File: src/rtl/mixed_opcode_dispatch_if.sv
// Bundles the tag ingress stream, command egress stream and statistics
// access port of mixed_opcode_dispatch.
interface mixed_opcode_dispatch_if #(
    parameter int CNT_W = 16
);
    logic             tag_valid;
    logic             tag_ready;
    logic [8:0]       tag;
    logic             cmd_valid;
    logic             cmd_ready;
    logic [2:0]       cmd_op;
    logic [5:0]       cmd_idx;
    logic             err_pulse;
    logic [2:0]       stat_sel;
    logic [CNT_W-1:0] stat_count;
    logic             stat_clr;

    // Producer of tags, consumer of commands, reader of statistics.
    modport master (
        output tag_valid, tag, cmd_ready, stat_sel, stat_clr,
        input  tag_ready, cmd_valid, cmd_op, cmd_idx, err_pulse, stat_count
    );

    // The dispatcher itself.
    modport slave (
        input  tag_valid, tag, cmd_ready, stat_sel, stat_clr,
        output tag_ready, cmd_valid, cmd_op, cmd_idx, err_pulse, stat_count
    );
endinterface

File: src/rtl/mixed_opcode_dispatch.sv
// Buffers 9-bit opcode tags, issues legal commands over valid/ready,
// turns WAIT tags into timed stalls, drops illegal tags and keeps statistics.
module mixed_opcode_dispatch #(
    parameter int DEPTH = 2,
    parameter int CNT_W = 16
) (
    input  logic                   clk,
    input  logic                   rst_n,
    mixed_opcode_dispatch_if.slave bus
);
    localparam int PTR_W  = (DEPTH > 1) ? $clog2(DEPTH) : 1;
    localparam int FCNT_W = $clog2(DEPTH + 1);
    localparam logic [PTR_W-1:0]  LAST_PTR = PTR_W'(DEPTH - 1);
    localparam logic [FCNT_W-1:0] DEPTH_C  = FCNT_W'(DEPTH);

    localparam logic [2:0] OP_WAIT = 3'd2;
    localparam logic [2:0] OP_TRIM = 3'd4;

    typedef enum logic {
        ST_RUN   = 1'b0,
        ST_STALL = 1'b1
    } state_e;

    // ------------------------------------------------------------------
    // Input FIFO
    // ------------------------------------------------------------------
    logic [8:0]        fifo_mem [DEPTH];
    logic [PTR_W-1:0]  wr_ptr_q, wr_ptr_d;
    logic [PTR_W-1:0]  rd_ptr_q, rd_ptr_d;
    logic [FCNT_W-1:0] fifo_cnt_q, fifo_cnt_d;
    logic              push;
    logic              pop;
    logic [8:0]        head_tag;
    logic [2:0]        head_type;
    logic [5:0]        head_idx;
    logic              head_wait;
    logic              head_bad;

    // Readiness depends only on occupancy, so a full FIFO refuses a tag
    // even when the head leaves in the same cycle.
    assign bus.tag_ready = (fifo_cnt_q < DEPTH_C);
    assign push          = bus.tag_valid && bus.tag_ready;

    assign head_tag  = fifo_mem[rd_ptr_q];
    assign head_type = head_tag[8:6];
    assign head_idx  = head_tag[5:0];
    assign head_wait = (head_type == OP_WAIT);
    assign head_bad  = (head_type > OP_TRIM);

    always_ff @(posedge clk) begin
        if (push) begin
            fifo_mem[wr_ptr_q] <= bus.tag;
        end
    end

    always_comb begin
        wr_ptr_d   = wr_ptr_q;
        rd_ptr_d   = rd_ptr_q;
        fifo_cnt_d = fifo_cnt_q;
        if (push) begin
            wr_ptr_d = (wr_ptr_q == LAST_PTR) ? '0 : wr_ptr_q + 1'b1;
        end
        if (pop) begin
            rd_ptr_d = (rd_ptr_q == LAST_PTR) ? '0 : rd_ptr_q + 1'b1;
        end
        case ({push, pop})
            2'b10:   fifo_cnt_d = fifo_cnt_q + 1'b1;
            2'b01:   fifo_cnt_d = fifo_cnt_q - 1'b1;
            default: fifo_cnt_d = fifo_cnt_q;
        endcase
    end

    // ------------------------------------------------------------------
    // Dispatch FSM and output slot
    // ------------------------------------------------------------------
    state_e     state_q, state_d;
    logic [5:0] wait_cnt_q, wait_cnt_d;
    logic       cmd_valid_q, cmd_valid_d;
    logic [2:0] cmd_op_q, cmd_op_d;
    logic [5:0] cmd_idx_q, cmd_idx_d;
    logic       err_pulse_q, err_pulse_d;
    logic       slot_free;
    logic       cmd_hs;

    assign slot_free = !cmd_valid_q || bus.cmd_ready;
    assign cmd_hs    = cmd_valid_q && bus.cmd_ready;
    assign pop       = (state_q == ST_RUN) && (fifo_cnt_q != '0) && slot_free;

    always_comb begin
        state_d     = state_q;
        wait_cnt_d  = wait_cnt_q;
        cmd_valid_d = cmd_valid_q;
        cmd_op_d    = cmd_op_q;
        cmd_idx_d   = cmd_idx_q;
        err_pulse_d = 1'b0;

        // A free slot with nothing new to issue retires the previous command.
        if (slot_free) begin
            cmd_valid_d = 1'b0;
        end

        case (state_q)
            ST_RUN: begin
                if (pop) begin
                    if (head_bad) begin
                        err_pulse_d = 1'b1;
                    end else if (head_wait) begin
                        if (head_idx != 6'd0) begin
                            wait_cnt_d = head_idx;
                            state_d    = ST_STALL;
                        end
                    end else begin
                        cmd_valid_d = 1'b1;
                        cmd_op_d    = head_type;
                        cmd_idx_d   = head_idx;
                    end
                end
            end
            ST_STALL: begin
                // Leaving on the count of one yields idx stall cycles in total.
                wait_cnt_d = wait_cnt_q - 1'b1;
                if (wait_cnt_q == 6'd1) begin
                    state_d = ST_RUN;
                end
            end
            default: begin
                state_d = ST_RUN;
            end
        endcase
    end

    always_ff @(posedge clk or negedge rst_n) begin
        if (!rst_n) begin
            state_q     <= ST_RUN;
            wait_cnt_q  <= '0;
            wr_ptr_q    <= '0;
            rd_ptr_q    <= '0;
            fifo_cnt_q  <= '0;
            cmd_valid_q <= 1'b0;
            cmd_op_q    <= '0;
            cmd_idx_q   <= '0;
            err_pulse_q <= 1'b0;
        end else begin
            state_q     <= state_d;
            wait_cnt_q  <= wait_cnt_d;
            wr_ptr_q    <= wr_ptr_d;
            rd_ptr_q    <= rd_ptr_d;
            fifo_cnt_q  <= fifo_cnt_d;
            cmd_valid_q <= cmd_valid_d;
            cmd_op_q    <= cmd_op_d;
            cmd_idx_q   <= cmd_idx_d;
            err_pulse_q <= err_pulse_d;
        end
    end

    assign bus.cmd_valid = cmd_valid_q;
    assign bus.cmd_op    = cmd_op_q;
    assign bus.cmd_idx   = cmd_idx_q;
    assign bus.err_pulse = err_pulse_q;

    // ------------------------------------------------------------------
    // Statistics: slots 0,1,3,4 count handshakes, 2 counts WAIT pops,
    // 5 counts illegal tags.
    // ------------------------------------------------------------------
    logic [5:0]            stat_inc;
    logic [5:0][CNT_W-1:0] stat_vec;
    logic [CNT_W-1:0]      stat_mux;

    genvar gi;
    generate
        for (gi = 0; gi < 6; gi++) begin : g_stat
            logic [CNT_W-1:0] cnt_q, cnt_d;

            if (gi == 2) begin : g_inc_wait
                assign stat_inc[gi] = pop && head_wait;
            end else if (gi == 5) begin : g_inc_bad
                assign stat_inc[gi] = pop && head_bad;
            end else begin : g_inc_cmd
                assign stat_inc[gi] = cmd_hs && (cmd_op_q == 3'(gi));
            end

            // Clear takes priority over a coincident increment.
            always_comb begin
                cnt_d = cnt_q;
                if (bus.stat_clr) begin
                    cnt_d = '0;
                end else if (stat_inc[gi] && (cnt_q != '1)) begin
                    cnt_d = cnt_q + 1'b1;
                end
            end

            always_ff @(posedge clk or negedge rst_n) begin
                if (!rst_n) begin
                    cnt_q <= '0;
                end else begin
                    cnt_q <= cnt_d;
                end
            end

            assign stat_vec[gi] = cnt_q;
        end
    endgenerate

    always_comb begin
        stat_mux = '0;
        case (bus.stat_sel)
            3'd0:    stat_mux = stat_vec[0];
            3'd1:    stat_mux = stat_vec[1];
            3'd2:    stat_mux = stat_vec[2];
            3'd3:    stat_mux = stat_vec[3];
            3'd4:    stat_mux = stat_vec[4];
            3'd5:    stat_mux = stat_vec[5];
            default: stat_mux = '0;
        endcase
    end

    assign bus.stat_count = stat_mux;

endmodule

File: src/flat_wrapper.sv
// flat-port wrapper written by rule: the top's interface ports become plain ports
module mixed_opcode_dispatch_flat 
#(
    parameter int DEPTH = 2,
    parameter int CNT_W = 16
)
  (clk, rst_n, bus_tag_valid, bus_tag, bus_cmd_ready, bus_stat_sel, bus_stat_clr, bus_tag_ready, bus_cmd_valid, bus_cmd_op, bus_cmd_idx, bus_err_pulse, bus_stat_count);
  mixed_opcode_dispatch_if #(.CNT_W(CNT_W)) bus_i ();
  input  logic clk;
  input  logic rst_n;
  input wire logic [$bits(bus_i.tag_valid)-1:0] bus_tag_valid;
  input wire logic [$bits(bus_i.tag)-1:0] bus_tag;
  input wire logic [$bits(bus_i.cmd_ready)-1:0] bus_cmd_ready;
  input wire logic [$bits(bus_i.stat_sel)-1:0] bus_stat_sel;
  input wire logic [$bits(bus_i.stat_clr)-1:0] bus_stat_clr;
  output wire logic [$bits(bus_i.tag_ready)-1:0] bus_tag_ready;
  output wire logic [$bits(bus_i.cmd_valid)-1:0] bus_cmd_valid;
  output wire logic [$bits(bus_i.cmd_op)-1:0] bus_cmd_op;
  output wire logic [$bits(bus_i.cmd_idx)-1:0] bus_cmd_idx;
  output wire logic [$bits(bus_i.err_pulse)-1:0] bus_err_pulse;
  output wire logic [$bits(bus_i.stat_count)-1:0] bus_stat_count;
  assign bus_i.tag_valid = bus_tag_valid;
  assign bus_i.tag = bus_tag;
  assign bus_i.cmd_ready = bus_cmd_ready;
  assign bus_i.stat_sel = bus_stat_sel;
  assign bus_i.stat_clr = bus_stat_clr;
  assign bus_tag_ready = bus_i.tag_ready;
  assign bus_cmd_valid = bus_i.cmd_valid;
  assign bus_cmd_op = bus_i.cmd_op;
  assign bus_cmd_idx = bus_i.cmd_idx;
  assign bus_err_pulse = bus_i.err_pulse;
  assign bus_stat_count = bus_i.stat_count;
  mixed_opcode_dispatch #(.DEPTH(DEPTH), .CNT_W(CNT_W)) u_core (.clk(clk), .rst_n(rst_n), .bus(bus_i));
endmodule
File: config.mk
export PLATFORM = ihp-sg13g2
export DESIGN_NAME = mixed_opcode_dispatch_flat
export DESIGN_NICKNAME = d
export VERILOG_FILES = /design/src/rtl/mixed_opcode_dispatch_if.sv /design/src/rtl/mixed_opcode_dispatch.sv /design/src/flat_wrapper.sv
export SDC_FILE = /design/constraint.sdc
export NUM_CORES = 1
export LEC_CHECK = 0
export BUFFER_PORTS_ARGS = -buffer_cell sg13g2_buf_2
export CORE_ASPECT_RATIO = 1.75
export CORE_MARGIN = 22
export CORE_UTILIZATION = 50
export DETAILED_ROUTE_END_ITERATION = 10
export PLACE_DENSITY = 0.72
export SLEW_MARGIN = 0
export SYNTH_ARGS = -nofsm -noshare
export SYNTH_HDL_FRONTEND = slang
export SYNTH_SLANG_ARGS = --single-unit
File: constraint.sdc
create_clock -name clk -period 1.2 [get_ports clk]
set_input_delay 0.12 -clock clk [delete_from_list [all_inputs] [get_ports clk]]
set_output_delay 0.12 -clock clk [all_outputs]
set_load 0.1 [all_outputs]
==> results of run 1 <==
-- power by group through the flow --
stage | Clock, mW | Sequential [mW] | Combinational [mW]
after global routing | 5.93 | 7.58 | 4.43
final | 5.70 | 7.52 | 4.19
after CTS | 5.68 | 7.48 | 3.70
after detailed placement | 0 | 7.51 | 3.43
after global placement | 0 | 7.50 | 3.36
after floorplan | 0 | 8.02 | 2.00
-- cell usage in the layout (no fill, tap or decap), types with 26 or more instances in the layout --
master    synthesis  layout
nor2_1           82      69
buf_2            13     103
o21ai_1          40      40
nor3_2            5      26
nor2b_1          34      26
dfrbpq_1        136      86
mux2_1           68      66
nand2_1          39      30
buf_16            0      33
buf_8             3      76
dfrbpq_2          0      50
a21oi_1          57      35
buf_1            59     207
inv_1            30      33
nand3_1          37      37
-- final cells by class --
type	count	area (µm²)
Fill cell	1152	8000
Multi-Input combinational cell	610	7380
Sequential cell	136	6750
Timing Repair Buffer	387	4490
Clock buffer	49	1500
Inverter	30	180
Tie cell	18	131
Clock inverter	8	43.5
-- cells by family after synthesis --
| group | Yosys count |
|---|---|
| AND/OR/NAND/NOR | 371 |
| flip-flops | 136 |
| AO/OA/AOI/OAI | 127 |
| buffers and inverters | 108 |
| multiplexers | 76 |
| XOR/XNOR | 36 |
| other | 1 |
-- worst max-delay path, stage by stage (launching register included) --
cell and delay [ns]:
dfrbpq_2 0.22, inv_2 0.06, o21ai_1 0.14, a22oi_1 0.08, or2_1 0.12, o21ai_1 0.08
buf_2 0.15, buf_16 0.09
-- final timing paths --
kind	from	to	slack (ns)	cells after the start
worst max-delay path	u_core.g_stat[2].cnt_q[15]	bus_stat_count[15]	-0.21	7
worst min-delay path	rst_n	u_core.g_stat[1].cnt_q[2]	0.03	1
worst max register to register	u_core.rd_ptr_q	u_core.g_stat[5].cnt_q[13]	-0.12	8
worst min register to register	u_core.wr_ptr_q	u_core.wr_ptr_q	0.29	1
max in group asynchronous	rst_n	u_core.wait_cnt_q[0]	0.68	3
min in group clk	bus_cmd_ready	u_core.bus.cmd_valid	0.07	4
-- sequential cells by signal, summed over array words and instances, names as in the netlist --
signal,cells
u_core.wait_cnt_q,6
u_core.fifo_mem,18
u_core.wr_ptr_q,1
u_core.fifo_cnt_q,2
u_core.bus.cmd_idx,6
u_core.rd_ptr_q,1
u_core.g_stat.cnt_q,96
u_core.state_q,1
u_core.bus.cmd_valid,1
u_core.bus.err_pulse,1
u_core.bus.cmd_op,3
-- routing by layer --
metal / global-route usage, % / routed length [µm]
Metal3: 12.1 / 12200
Metal2: 28.3 / 20000
Metal4: 1.63 / 4190
Metal5: 0 / 57
-- repair_timing --
item                       in CTS  in global routing
gates resized for setup       137                118
pin swaps                      41                 92
hold endpoints to repair       21                  0
setup endpoints to repair      50                112
hold buffers                   10                  0
setup buffers                  53                 69
==> flow_summary_export.csv, run 1 <==
group,metric,value,unit
power_and_ir_drop,pwr-share-seq,43.2,%
finish,layout.nets,1249,
logic_synthesis,synth-compound-area-share,8.71,%
clock_tree,cts_tree,"built",
place,routabilityCongestion,0.504,
critical_path,cp_max_fo,6,
floorplanning,ios,45,
logic_synthesis,synth_mux_area_share,10.7,%
logic_synthesis,synth.avg_cell_area,16.8,µm²
timing,fanout_violations,1,
logic_synthesis,synth-simple-area-share,24.8,%
clock_tree,root_buffer,"buf_8",
clock_tree,clockBufferDepth,3,
logic_synthesis,synth_comb_area_leader,"simple AND/OR/NAND/NOR gates",
critical_path,critPathRequiredTime,1.08,ns
power_and_ir_drop,power_leakage,703,nW
timing,drv_slew,0,
status,violations,"fanout limit, setup timing",
logic_synthesis,netlist_instances,855,
logic_synthesis,synth_flop_cell,"dfrbpq_1",
timing,clock.fmax,708,MHz
timing,fin_setup_tns,-2.95,ns
floorplanning,rows,59,
finish,finalCoreUtilization,71.9,%
clock_tree,htreeDepth,5,
critical_path,worstSetupStartpointType,"register",
logic_synthesis,synth_seq_area_share,46.4,%
logic_synthesis,synth_area_leaders,"dfrbpq_1, mux2_1, nor2_1",
finish,num_antenna_cells,0,
logic_synthesis,yosysWarnings,1,
place,place_area,16700,µm²
timing,setup_viol,62,
logic_synthesis,syn_area,14400,µm²
floorplanning,fp.coreArea,28500,µm²
drt,drt-total-wl,36500,µm
clock_tree,clkLatencyLatePin,0.38,ns
drt,wl_per_cell,29.4,µm
timing,timing_hold_violations_final,0,
drt,dr.pass1.iters,5,
finish,drive_gt1_share,30.7,%
floorplanning,die_y,268,µm
timing,maxSlewHeadroom,87.2,%
power_and_ir_drop,clockPowerShare,32.7,%
logic_synthesis,ys_ff_latch,136,
timing,fin_ws,-0.213,ns
place,preCtsSetupSlack,-0.0863,ns
timing,rsz0062_at_grt,"yes",
timing,min_period_over_period,118,%
drt,drt_iter0_markers,591,
floorplanning,die_w,172,µm
power_and_ir_drop,total_power,17.4,mW
place,dp_hpwl,24500,µm
timing,worst_pin_slew,0.320,ns
power_and_ir_drop,vdd_ir_drop_max,0.00976,V
run,drv_cap,0,
drt,drc_errors,0,
floorplanning,start_util,50.4,%
timing,fin_skew,0.0230,ns
power_and_ir_drop,pwr-share-comb,24.1,%
finish,area_growth,42.6,%
power_and_ir_drop,p_int,13.1,mW
drt,vias,8175,
grt,grt_max_degree,17,
min_path,min_path_type,"input port to asynchronous set/reset pin",
logic_synthesis,synthTopCellsByCount,"dfrbpq_1, nor2_1, mux2_1",
grt,grt_pass1_wl,51900,µm
status,status,"finished with violations",
finish,final_area,20500,µm²
clock_tree,clock_sinks,136,
logic_synthesis,synth_xor_area_share,3.64,%
drt,postRouteAntennaNets,0,
drt,vias_per_cell,6.60,
critical_path,crit_type,"register to primary output",
logic_synthesis,yosys.cell_types.count,34,
floorplanning,n_tap_cell,0,
grt,grt_pass1_vias,7371,
logic_synthesis,synth_area_leader_cell,"dfrbpq_1",
critical_path,worst_setup_path_end_kind,"primary output",
critical_path,cp.arrival,1.29,ns
power_and_ir_drop,p_sw,4.34,mW
grt,grt-ovfl-total,0,
clock_tree,cts-buffers-inserted,49,
clock_tree,path_clk_slew,0.03,ns
place,numPlacedInstances,1060,
grt,grtUsageTotal,10.0,%
power_and_ir_drop,powerDensity,851,nW/µm²
place,io_buffers,44,
floorplanning,die_area,46200,µm²
timing,min_period,1.41,ns
logic_synthesis,synth_top_area_share,46.4,%
finish,fin_cells,1238,
logic_synthesis,yosys.cell_count.top_type,"dfrbpq_1",
grt,antenna_found_initial,0,
power_and_ir_drop,switching_share,24.9,%
timing,hold_slack,0.0303,ns
Power figures use the tool's default switching activity.
==> run 2: changes to the inputs <==
CAP_MARGIN = 30   (was unset)
PLACE_DENSITY = 0.71   (was 0.72)
==> run 2 against run 1 <==
The flow still finishes with violations (fanout limit, setup timing). Sequential power about the same. Hold slack improved by 0.045 ns. Power down 0.81%. Fmax increased by 4.0%. Largest power group unchanged. Critical path depth unchanged. Wire length down 5.9%. Clock skew is 0.011 ns lower. Via count decreased by 4.6%.
==> flow_summary_export.csv, run 2 (synthesis gave the netlist of run 1 again) <==
group,metric,value,unit
status,status,"finished with violations",
finish,reg_top3,"u_core.g_stat.cnt_q: 96 flops, u_core.fifo_mem: 18 flops",
finish,layout.nets,1207,
floorplanning,die_y,268,µm
floorplanning,die_w,172,µm
clock_tree,clock_sinks,136,
power_and_ir_drop,power_leakage,704,nW
critical_path,rr_endpoint,"u_core.g_stat[4].cnt_q[8]",
grt,grt_use_metal2,28.1,%
place,io_buffers,44,
timing,min_period_over_period,113,%
place,routabilityCongestion,0.495,
min_path,hold_depth,4,
critical_path,slowest_delay,0.19,ns
finish,regMostFlops,"u_core.g_stat.cnt_q",
floorplanning,die_area,46200,µm²
drt,vias_per_cell,6.52,
timing,worst_pin_slew,0.326,ns
clock_tree,root_buffer,"buf_8",
finish,final_common_cell,"buf_1",
critical_path,crit_type,"register to primary output",
clock_tree,clkLatencyLatePin,0.37,ns
drt,drc_errors,0,
drt,wl_per_cell,28.6,µm
clock_tree,cts_tree,"built",
clock_tree,clockBufferDepth,3,
grt,grtUsageTotal,9.59,%
floorplanning,ios,45,
min_path,holdPathEnd,"u_core.bus.cmd_valid",
clock_tree,htreeDepth,5,
critical_path,cpMaxStageDelayCell,"dfrbpq_2",
critical_path,cp_num_buf_inv,3,
drt,dr.pass1.iters,4,
status,violations,"fanout limit, setup timing",
critical_path,critPathRequiredTime,1.08,ns
finish,largest_register_ffs,96,
critical_path,cp_max_fo,2,
timing,fin_ws,-0.158,ns
floorplanning,fp.coreArea,28500,µm²
power_and_ir_drop,powerDensity,864,nW/µm²
floorplanning,n_tap_cell,0,
drt,vias,7801,
critical_path,cp.arrival,1.24,ns
critical_path,r2r_cells,8,
timing,drv_slew,0,
power_and_ir_drop,vdd_ir_drop_max,0.0181,V
place,preCtsSetupSlack,-0.0665,ns
grt,metal3_usage,11.5,%
grt,grt_max_degree,17,
grt,grt_pass1_wl,49400,µm
finish,drive_gt1_share,29.2,%
critical_path,worstSetupStartpointType,"register",
finish,area_growth,39.3,%
floorplanning,start_util,50.4,%
drt,drt_iter0_markers,524,
run,drv_cap,0,
timing,timing_hold_violations_final,0,
finish,finalCoreUtilization,70.3,%
critical_path,critPathTopFamily,"buffers and inverters",
drt,postRouteAntennaNets,0,
finish,num_antenna_cells,0,
critical_path,worst_setup_path_end_kind,"primary output",
timing,setup_viol,39,
clock_tree,path_clk_slew,0.02,ns
timing,fin_skew,0.0121,ns
grt,metal4_usage,0.545,%
floorplanning,rows,59,
timing,rsz0062_at_grt,"yes",
grt,grt-ovfl-total,0,
grt,antenna_found_initial,0,
min_path,min_path_type,"input port to register",
finish,fillers,1261,
timing,maxSlewHeadroom,87.0,%
critical_path,crit_chain,"buf_8 > mux2_1 > a22oi_1 > or2_1 > o21ai_1 > buf_2 > buf_16",
clock_tree,cts-buffers-inserted,49,
critical_path,rrSetupSlack,-0.06,ns
critical_path,rr_startpoint,"u_core.bus.cmd_op[1]",
grt,grt_busiest_layer,"Metal2",
timing,clock.fmax,736,MHz
timing,fanout_violations,1,
place,numPlacedInstances,1053,
finish,fin_cells,1197,
finish,layout_common_cells,"buf_1, dfrbpq_1, buf_2",
timing,min_period,1.36,ns
grt,grt_pass1_vias,7063,
place,dp_hpwl,24300,µm
min_path,hp-start,"bus_cmd_ready",
drt,drt-total-wl,34300,µm
run 2: changes by cell type in the layout (fill, tap and decap cells not counted), sizes merged:
cell / previous run / this run
buf: 426 / 384
dlygate4sd3: 10 / 11
run 2: how the worst max path moves through the flow:
stage	startpoint	endpoint	cells past startpoint
2_1_floorplan	bus_stat_sel[0]	bus_stat_count[2]	5
3_3_place_gp	u_core.rd_ptr_q	u_core.g_stat[5].cnt_q[13]	6
3_5_place_dp	u_core.bus.cmd_valid	u_core.g_stat[2].cnt_q[5]	7
4_1_cts	u_core.g_stat[3].cnt_q[9]	bus_stat_count[9]	7
5_1_grt	u_core.g_stat[2].cnt_q[2]	bus_stat_count[2]	6
6_report	u_core.g_stat[3].cnt_q[9]	bus_stat_count[9]	7
run 2: layer usage:
layer | wire (µm) | vias up
Metal5 | 10 | -
Metal4 | 3180 | 2
Metal3 | 11500 | 382
Metal2 | 19600 | 3617
Metal1 | - | 3800
run 2: final cells by class:
class                      count  area (µm²)  share of cell area (%)
inverter                      30         171                   0.853
clock buffer                  50        1510                    7.55
timing repair buffer         345        4090                    20.4
clock inverter                 8        43.5                   0.218
sequential                   136        6740                    33.7
tie                           18         131                   0.653
multi-input combinational    610        7320                    36.6
run 2: per-stage QoR:
stage	instance area [µm²]	power, mW	hold slack [ns]	TNS [ns]
after global placement	16700	10.9	0.292	-0.0273
after CTS	19200	16.8	0.0524	-1.98
after global routing	20000	17.9	0.0434	-5.83
final	20000	17.3	0.0749	-1.69
after detailed placement	16700	11.0	0.297	-0.296
after floorplan	14800	10.0	0.217	-4.39
run 2: what timing repair did:
item                                   in CTS  in global routing
resized for setup                         109                105
hold buffers                               11                  0
setup buffers                              40                 46
pin swaps                                  39                 88
endpoints found under the hold margin      22                  0
setup endpoints to repair                  36                111
run 2: report_power, final:
part | switching (mW) | internal (mW) | total, mW
sequential | 0.366 | 7.15 | 7.52
combinational | 2.13 | 1.93 | 4.06
clock | 1.73 | 3.98 | 5.70
total | 4.22 | 13.1 | 17.3
run 2: worst register-to-register path, delay by kind of cell, from the launching register on:
kind | cells | stage delay [ns]
AND/OR/NAND/NOR | 4 | 0.47
flip-flops | 1 | 0.20
buffers and inverters | 3 | 0.35
XOR/XNOR | 1 | 0.13
